File: src/rtl/adc045_sched.sv
// Acquisition scheduler above the adc045 SPI front-end: periodic/software requests, sync generation, result capture.
// Optional per-channel 4-sample averaging is compiled in with `define ADC_SCHED_AVG_EN.
module adc045_sched #(
   parameter int PER_W       = 24,
   parameter int SYNC_HOLD   = 4,
   parameter int TIMEOUT_CYC = 1200000
) (
   input  logic             clk,
   input  logic             rst_l,
   input  logic             enable,
   input  logic [1:0]       mode,
   input  logic [13:0]      cfg,
   input  logic [PER_W-1:0] period,
   input  logic             sw_req,
   input  logic             err_clr,
   output logic             adc_sync,
   output logic [1:0]       adc_chsel,
   output logic [13:0]      adc_wreg,
   input  logic [23:0]      adc_data,
   input  logic             adc_channel,
   input  logic             adc_rd_en,
   output logic [23:0]      ch1_data,
   output logic [23:0]      ch2_data,
   output logic             data_valid,
   output logic             sched_busy,
   output logic             timeout_err,
   output logic [7:0]       overrun_cnt
);
   typedef enum logic [1:0] {IDLE, SYNC, WAIT_DATA, DONE} state_t;

   localparam int SC_W = $clog2(SYNC_HOLD + 1);
   localparam int TO_W = $clog2(TIMEOUT_CYC + 1);

   state_t           state;
   logic [PER_W-1:0] per_cnt;
   logic             enable_d;
   logic             tick_pend;
   logic             sw_pend;
   logic [SC_W-1:0]  sync_cnt;
   logic [TO_W-1:0]  to_cnt;
   logic [1:0]       word_cnt;
   logic             tick;
   logic             serve_tick;
   logic             serve_sw;
   logic [1:0]       need;
   logic             last_word;
   logic             dv_ok;

   assign tick       = enable && (period != '0) && (per_cnt == period - PER_W'(1));
   assign serve_tick = (state == IDLE) && enable && tick_pend;
   assign serve_sw   = (state == IDLE) && enable && !tick_pend && sw_pend;
   assign need       = (adc_chsel == 2'd1 || adc_chsel == 2'd2) ? 2'd1 : 2'd2;
   assign last_word  = adc_rd_en && (word_cnt + 2'd1 == need);
   assign sched_busy = (state != IDLE);

`ifdef ADC_SCHED_AVG_EN
   logic [25:0] acc_reg [2];
   logic [1:0]  scnt_reg [2];
   logic [1:0]  upd_reg;
   logic [1:0]  exp_mask;
   logic [1:0]  cur_upd;
   logic [25:0] sum;

   assign sum      = acc_reg[adc_channel] + {2'b00, adc_data};
   assign exp_mask = (adc_chsel == 2'd1) ? 2'b01 : (adc_chsel == 2'd2) ? 2'b10 : 2'b11;
   assign cur_upd  = (scnt_reg[adc_channel] == 2'd3) ? (adc_channel ? 2'b10 : 2'b01) : 2'b00;
   // Only report completion once every channel of this mode produced a fresh average
   assign dv_ok    = (((upd_reg | cur_upd) & exp_mask) == exp_mask);
`else
   assign dv_ok    = 1'b1;
`endif

   always_ff @(posedge clk or negedge rst_l) begin
      if (!rst_l) begin
         state       <= IDLE;
         per_cnt     <= '0;
         enable_d    <= 1'b0;
         tick_pend   <= 1'b0;
         sw_pend     <= 1'b0;
         sync_cnt    <= '0;
         to_cnt      <= '0;
         word_cnt    <= 2'd0;
         adc_sync    <= 1'b0;
         adc_chsel   <= 2'd0;
         adc_wreg    <= 14'd0;
         ch1_data    <= 24'd0;
         ch2_data    <= 24'd0;
         data_valid  <= 1'b0;
         timeout_err <= 1'b0;
         overrun_cnt <= 8'd0;
`ifdef ADC_SCHED_AVG_EN
         acc_reg[0]  <= '0;
         acc_reg[1]  <= '0;
         scnt_reg[0] <= '0;
         scnt_reg[1] <= '0;
         upd_reg     <= '0;
`endif
      end else begin
         enable_d   <= enable;
         data_valid <= 1'b0;
         // adc045 only re-reads channel selection cleanly from a fresh enable
         if (enable && !enable_d) begin
            adc_chsel <= mode;
            adc_wreg  <= cfg;
`ifdef ADC_SCHED_AVG_EN
            acc_reg[0]  <= '0;
            acc_reg[1]  <= '0;
            scnt_reg[0] <= '0;
            scnt_reg[1] <= '0;
`endif
         end

         if (!enable || period == '0 || tick) per_cnt <= '0;
         else                                 per_cnt <= per_cnt + PER_W'(1);

         if (err_clr) timeout_err <= 1'b0;

         case (state)
            IDLE: begin
               if (serve_tick || serve_sw) begin
                  state    <= SYNC;
                  adc_sync <= 1'b1;
                  sync_cnt <= '0;
`ifdef ADC_SCHED_AVG_EN
                  upd_reg  <= '0;
`endif
               end
            end
            SYNC: begin
               if (sync_cnt == SC_W'(SYNC_HOLD - 1)) begin
                  adc_sync <= 1'b0;
                  state    <= WAIT_DATA;
                  word_cnt <= 2'd0;
                  to_cnt   <= '0;
               end else begin
                  sync_cnt <= sync_cnt + SC_W'(1);
               end
            end
            WAIT_DATA: begin
               to_cnt <= to_cnt + TO_W'(1);
               if (adc_rd_en) begin
                  word_cnt <= word_cnt + 2'd1;
`ifdef ADC_SCHED_AVG_EN
                  if (scnt_reg[adc_channel] == 2'd3) begin
                     if (adc_channel) ch2_data <= sum[25:2];
                     else             ch1_data <= sum[25:2];
                     acc_reg[adc_channel]  <= '0;
                     scnt_reg[adc_channel] <= 2'd0;
                     upd_reg <= upd_reg | cur_upd;
                  end else begin
                     acc_reg[adc_channel]  <= sum;
                     scnt_reg[adc_channel] <= scnt_reg[adc_channel] + 2'd1;
                  end
`else
                  if (adc_channel) ch2_data <= adc_data;
                  else             ch1_data <= adc_data;
`endif
               end
               if (last_word) begin
                  state      <= DONE;
                  data_valid <= dv_ok;
               end else if (to_cnt == TO_W'(TIMEOUT_CYC - 1)) begin
                  timeout_err <= 1'b1;
                  state       <= IDLE;
               end
            end
            DONE:    state <= IDLE;
            default: state <= IDLE;
         endcase

         if (!enable) begin
            tick_pend <= 1'b0;
            sw_pend   <= 1'b0;
         end else begin
            // A tick that cannot be queued is dropped and counted
            if (serve_tick)
               tick_pend <= 1'b0;
            else if (tick && state == IDLE && !tick_pend)
               tick_pend <= 1'b1;
            if (tick && (tick_pend || state != IDLE) && overrun_cnt != 8'hFF)
               overrun_cnt <= overrun_cnt + 8'd1;
            if (sw_req)        sw_pend <= 1'b1;
            else if (serve_sw) sw_pend <= 1'b0;
         end
      end
   end
endmodule

File: config.mk
export PLATFORM = asap7
export DESIGN_NAME = adc045_sched
export DESIGN_NICKNAME = d
export VERILOG_FILES = /design/src/rtl/adc045_sched.sv
export SDC_FILE = /design/constraint.sdc
export NUM_CORES = 1
export LEC_CHECK = 0
export BUFFER_PORTS_ARGS = -buffer_cell BUFx2_ASAP7_75t_R
export CAP_MARGIN = 10
export CORE_AREA = 1 1 11.3 19.1
export CORNER = TC
export DETAILED_ROUTE_END_ITERATION = 7
export DIE_AREA = 0 0 12.3 20.1
export PLACE_DENSITY = 0.82
export SYNTH_ARGS = -nofsm -noshare
export SYNTH_HDL_FRONTEND = slang
export SYNTH_SLANG_ARGS = --single-unit
File: constraint.sdc
# times in ps, capacitances in fF
create_clock -name clk -period 500 [get_ports clk]
set_input_delay 50 -clock clk [delete_from_list [all_inputs] [get_ports clk]]
set_output_delay 50 -clock clk [all_outputs]
set_load 2 [all_outputs]
-- After elaboration in Yosys (flattened, before gate mapping)
Cells that the tools add are included.
- bits in registers: 130
- input port bits: 71
- logic and storage cells: 104
- add/sub/neg operators: 6
- equal/unequal tests: 17
- mux-type cells: 30
- bitwise gates (word level): 1
- reductions and logical operators: 34
- operators by type and width (kind ; number):
    one-hot mux 21 bit (2 select lines) ; 1
    adder 24 x 1 -> 24 bit, second input constant ; 1
    == test 24 bit ; 1
    zero test 24 bit ; 1
    2-to-1 mux 24 bit ; 1
    nonzero test 24 bit ; 1
    subtractor 24 x 1 -> 24 bit, second input constant ; 1
    adder 21 x 1 -> 21 bit, second input constant ; 1
    == test 21 bit, second input constant ; 1
    2-to-1 mux 21 bit ; 1
    AND reduction 3 bit ; 6
    2-to-1 mux 1 bit ; 14
    2-to-1 mux 2 bit ; 7
    logical AND 1 bit ; 12
    adder 8 x 1 -> 8 bit, second input constant ; 1
    inequality test 8 bit, second input constant ; 1
    one-hot mux 2 bit (4 select lines) ; 1
    == test 2 bit, second input constant ; 3
    2-to-1 mux 3 bit ; 2
    inequality test 2 bit, second input constant ; 3
    inequality test 3 x 1 -> 1 bit, second input constant ; 2
    one-hot mux 3 bit (2 select lines) ; 1
    nonzero test 2 bit ; 3
    logical OR 1 bit ; 5
    other kinds (13) ; 17

-- Longest topological paths before layout
- depth in word-level cells: 8
- depth in mapped cells: 12
- mapped depth without buffers: 8

-- Worst setup path before layout
No wires, ideal clock.
- path kind: reg-to-reg
- start: register per_cnt[0]
- end: register per_cnt[23]
- setup time: 18.7 ps
- data arrival time: 422.9 ps
- data required time: 481.3 ps
- slack: 58.3 ps
- stages on the path, launching flop included: 11
- path buffers: 2
- path through: DFFASRHQNx1 -> BUFx4f -> OR5x1 -> OR5x1 -> BUFx3 -> OR4x1 -> OR3x1 -> OR3x1 -> OR2x2 -> XOR2x2 -> AND2x2
- cells in the longest elaborated chain, start to end: 4
- elaborated cells on any way between the ends: 5
- those cells by class: 1 x add/sub; 1 x eq/ne; 1 x mux; 2 x reduce/logical
- RTL lines (item ; RTL line ; source):
    start, declared ; 35 ; logic [PER_W-1:0] per_cnt;
    start signal, assigned ; 114 ; else per_cnt <= per_cnt + PER_W'(1);
    parallel branches: the longest is 3 deep, another holds adder 24 x 1 -> 24 bit ; -- ;
    2-to-1 mux 24 bit (*) ; 113 ; if (!enable || period == '0 || tick) per_cnt <= '0;
Every way passes the cells marked *.
A chain may end at the register's enable or synchronous reset.

-- Final worst setup path
- start: register per_cnt[3]
- end: register per_cnt[23]
Same word-level chain as after synthesis.

==> results.ini <==
[clock_network]
htreeDepth = 4
cts_inserted_buffers = 17
cts_setup_buffers = 0
cts.sinks = 130
cts-root-buf = BUFx4
clk_latency_ps = 83
cts_tree = done
clockBufferDepth = 2
clk_pin_slew_worst_paths_ps = 14

[placed_design]
gp_congestion = 0.557
place.port_buffers = 146
dp_hpwl_mm = 1.51
pre_cts_ws_ps = 20.5

[critical_path]
worstSetupEndpointType = flop
critPathBufInv = 0
slowest_stage = OR5x1
critPathArrivalTime_ps = 526
start_kind = flop
path_max_fanout = 7
r2r_slack_ps = 37
slowest_delay_ps = 77
required_ps = 563
path_cells = OR5x1, OR5x1, OR4x1, OR3x1, OR3x1, OR2x2, XOR2x2, AND2x2
worstSetupPathType = flop to flop
path_delay_family = simple AND/OR/NAND/NOR gates

[timing]
slew_viol_final = 0
setup_viol_count_final = 0
worst_slack_ps = 36.7
skew_ps = 5.06
relSlewSlack = 0.321
tightestPinTransition_ps = 217
finalHoldViolCount = 0
rsz0062_at_grt = no
fmaxAchievable_mhz = 2160
fin_crit_ps = 463
tns_ps = 0
period_share = 0.927

[yosys]
synth_comb_area_leader = simple AND/OR/NAND/NOR gates
synth_top_area_frac = 0.479
syn_area_um2 = 103
avgSynthCellArea_um2 = 0.141
synthSimpleGateAreaFrac = 0.244
yosys_most_used_dff = DFFASRHQNx1
synthArstFlopShare = 1.00
synthCells = 728
ys_top_cells_by_count = DFFASRHQNx1 (130), INVx1 (118), AO21x1 (87), NOR2x1 (79), OR3x1 (41)
yosysMostFrequentCell = DFFASRHQNx1
synth_top_cell_by_area = DFFASRHQNx1
synth_warnings = 1
yosysSeqAreaShare = 0.479
synth-seq-cells = 130
synth.distinct_cells = 37
synth_compound_area_frac = 0.139
yosys-top-cells-area = DFFASRHQNx1 (48%), AO21x1 (7.4%), NOR2x1 (6.7%)
yosys.area_share.xor_xnor = 0.0625
synthAdderAreaFrac = 0

[final_layout]
area_delta_synth_final_pct = 26.8
nets = 1119
seqCellArea_um2 = 49.3
diodes = 0
fill_cells = 920
fin_util = 0.714
multi_input_area_um2 = 45.9
drive_above_1_share = 0.304

[floorplan]
num_io_pins = 147
die_area_um2 = 247
coreArea_um2 = 183
die_x_um = 12.3
start_util = 0.563
row_count = 66
die-height_um = 20.1

[route]
wire_per_inst_um = 1.70
finalWirelength_mm = 2.03
drt_iter0_drc = 175
first_pass_iters = 4
vias_per_cell = 6.23
ant_nets = 0
drc = 0
vias = 7436

[grt]
grt_pass1_vias = 7171
grt_pass1_wl_mm = 3.29
m3_usage = 0.226
grt_overflow_total = 0
top_usage_layer = M3
grtUsagem4 = 0.0283
use_m2 = 0.201
grt_max_degree = 67
groute.usage.overall = 0.101

[status]
outcome = finished clean

[flow_run]
max_cap_viol_count = 0

[hold_path]
holdCritPathClass = primary input to flop

[pwr]
power_leakage_nw = 87.8
p_per_area_mw_per_mm2 = 8720
peakVddDrop_uv = 4360

[per-layer routing]
metal / share of wire / routed length, µm
M2: 0.31 / 640
M3: 0.55 / 1110
M4: 0.095 / 193
M5: 0.043 / 87
M6: 0 / 0
M7: 0 / 0
[cell type report]
type                       instances  share of cell area
sequential                       130               0.378
clock inverter                     5             0.00324
tie                              130              0.0436
clock buffer                      27              0.0385
multi-input combinational        448               0.352
tap                              132              0.0295
inverter                         118              0.0396
timing repair buffer             203               0.116
[through the flow]
| step | hold WS, ps | instance area, µm² | power [mW] | instances |
|---|---|---|---|---|
| 4_1_cts | 0.850 | 130 | 1.14 | 1191 |
| 5_1_grt | 0.491 | 130 | 1.18 | 1193 |
| 6_report | 5.37 | 130 | 1.14 | 1193 |
| 2_1_floorplan | 28.8 | 109 | 0.689 | 857 |
| 3_5_place_dp | 56.2 | 122 | 0.807 | 1115 |
| 3_3_place_gp | 55.8 | 122 | 0.802 | 1115 |
[layout by cell type, fill, tap and decap left out, types with 3 or more instances in the layout]
cell | Yosys | routed
BUFx10 | 0 | 21
OR5x1 | 6 | 6
TIEHIx1 | 1 | 130
BUFx3 | 4 | 10
BUFx2 | 24 | 193
NAND2x1 | 33 | 33
AND5x1 | 5 | 5
OR4x1 | 25 | 25
AO21x1 | 87 | 87
BUFx8 | 0 | 4
AOI211x1 | 3 | 3
OA21x2 | 10 | 10
XNOR2x2 | 22 | 22
OA211x2 | 6 | 6
OAI21x1 | 11 | 11
OR2x2 | 10 | 10
AND4x1 | 10 | 10
DFFASRHQNx1 | 130 | 130
XOR2x2 | 17 | 17
AO32x1 | 5 | 5
INVx1 | 118 | 118
AND3x1 | 35 | 35
AOI21x1 | 8 | 8
NOR3x1 | 5 | 5
AND2x2 | 16 | 16
NOR2x1 | 79 | 79
OR3x1 | 41 | 41
[worst paths after layout]
path / startpoint / depth (start not counted) / end
hold / removal: cfg[13] / 3 / adc_wreg[13]
max in group asynchronous: rst_l / 3 / adc_wreg[1]
min in group asynchronous: rst_l / 2 / per_cnt[18]
setup reg to reg: per_cnt[3] / 8 / per_cnt[23]
setup / recovery: per_cnt[3] / 8 / per_cnt[23]
hold reg to reg: timeout_err / 1 / timeout_err
[power breakdown]
| part | switching, mW | internal (mW) |
|---|---|---|
| registers | 0.0622 | 0.355 |
| logic | 0.198 | 0.194 |
| clock network | 0.123 | 0.208 |
[tightest hold or removal path, stage by stage]
cell	delay [ps]
BUFx2	15
BUFx2	17
AO21x1	19
[cell families (layout without fill, tap and decap cells)]
| logic type | Yosys count | count (layout) |
|---|---|---|
| other | 1 | 130 |
| and+or+nand+nor | 269 | 269 |
| AOI/OAI and AO/OA | 139 | 139 |
| buffers and inverters | 149 | 353 |
| xor gates and xnor gates | 40 | 40 |
| DFF | 130 | 130 |
[sequential cells by signal (all words and copies together), names as in the netlist]
register	count
adc_wreg	14
word_cnt	2
enable_d	1
adc_sync	1
overrun_cnt	8
ch1_data	24
sw_pend	1
tick_pend	1
sync_cnt	3
to_cnt	21
per_cnt	24
state	2
data_valid	1
ch2_data	24
timeout_err	1
adc_chsel	2
[what timing repair did]
action	CTS	global route
endpoints found under the hold margin	68	2
hold buffers	44	2
gates resized for setup	0	0
(Power assumes the default switching activity.)
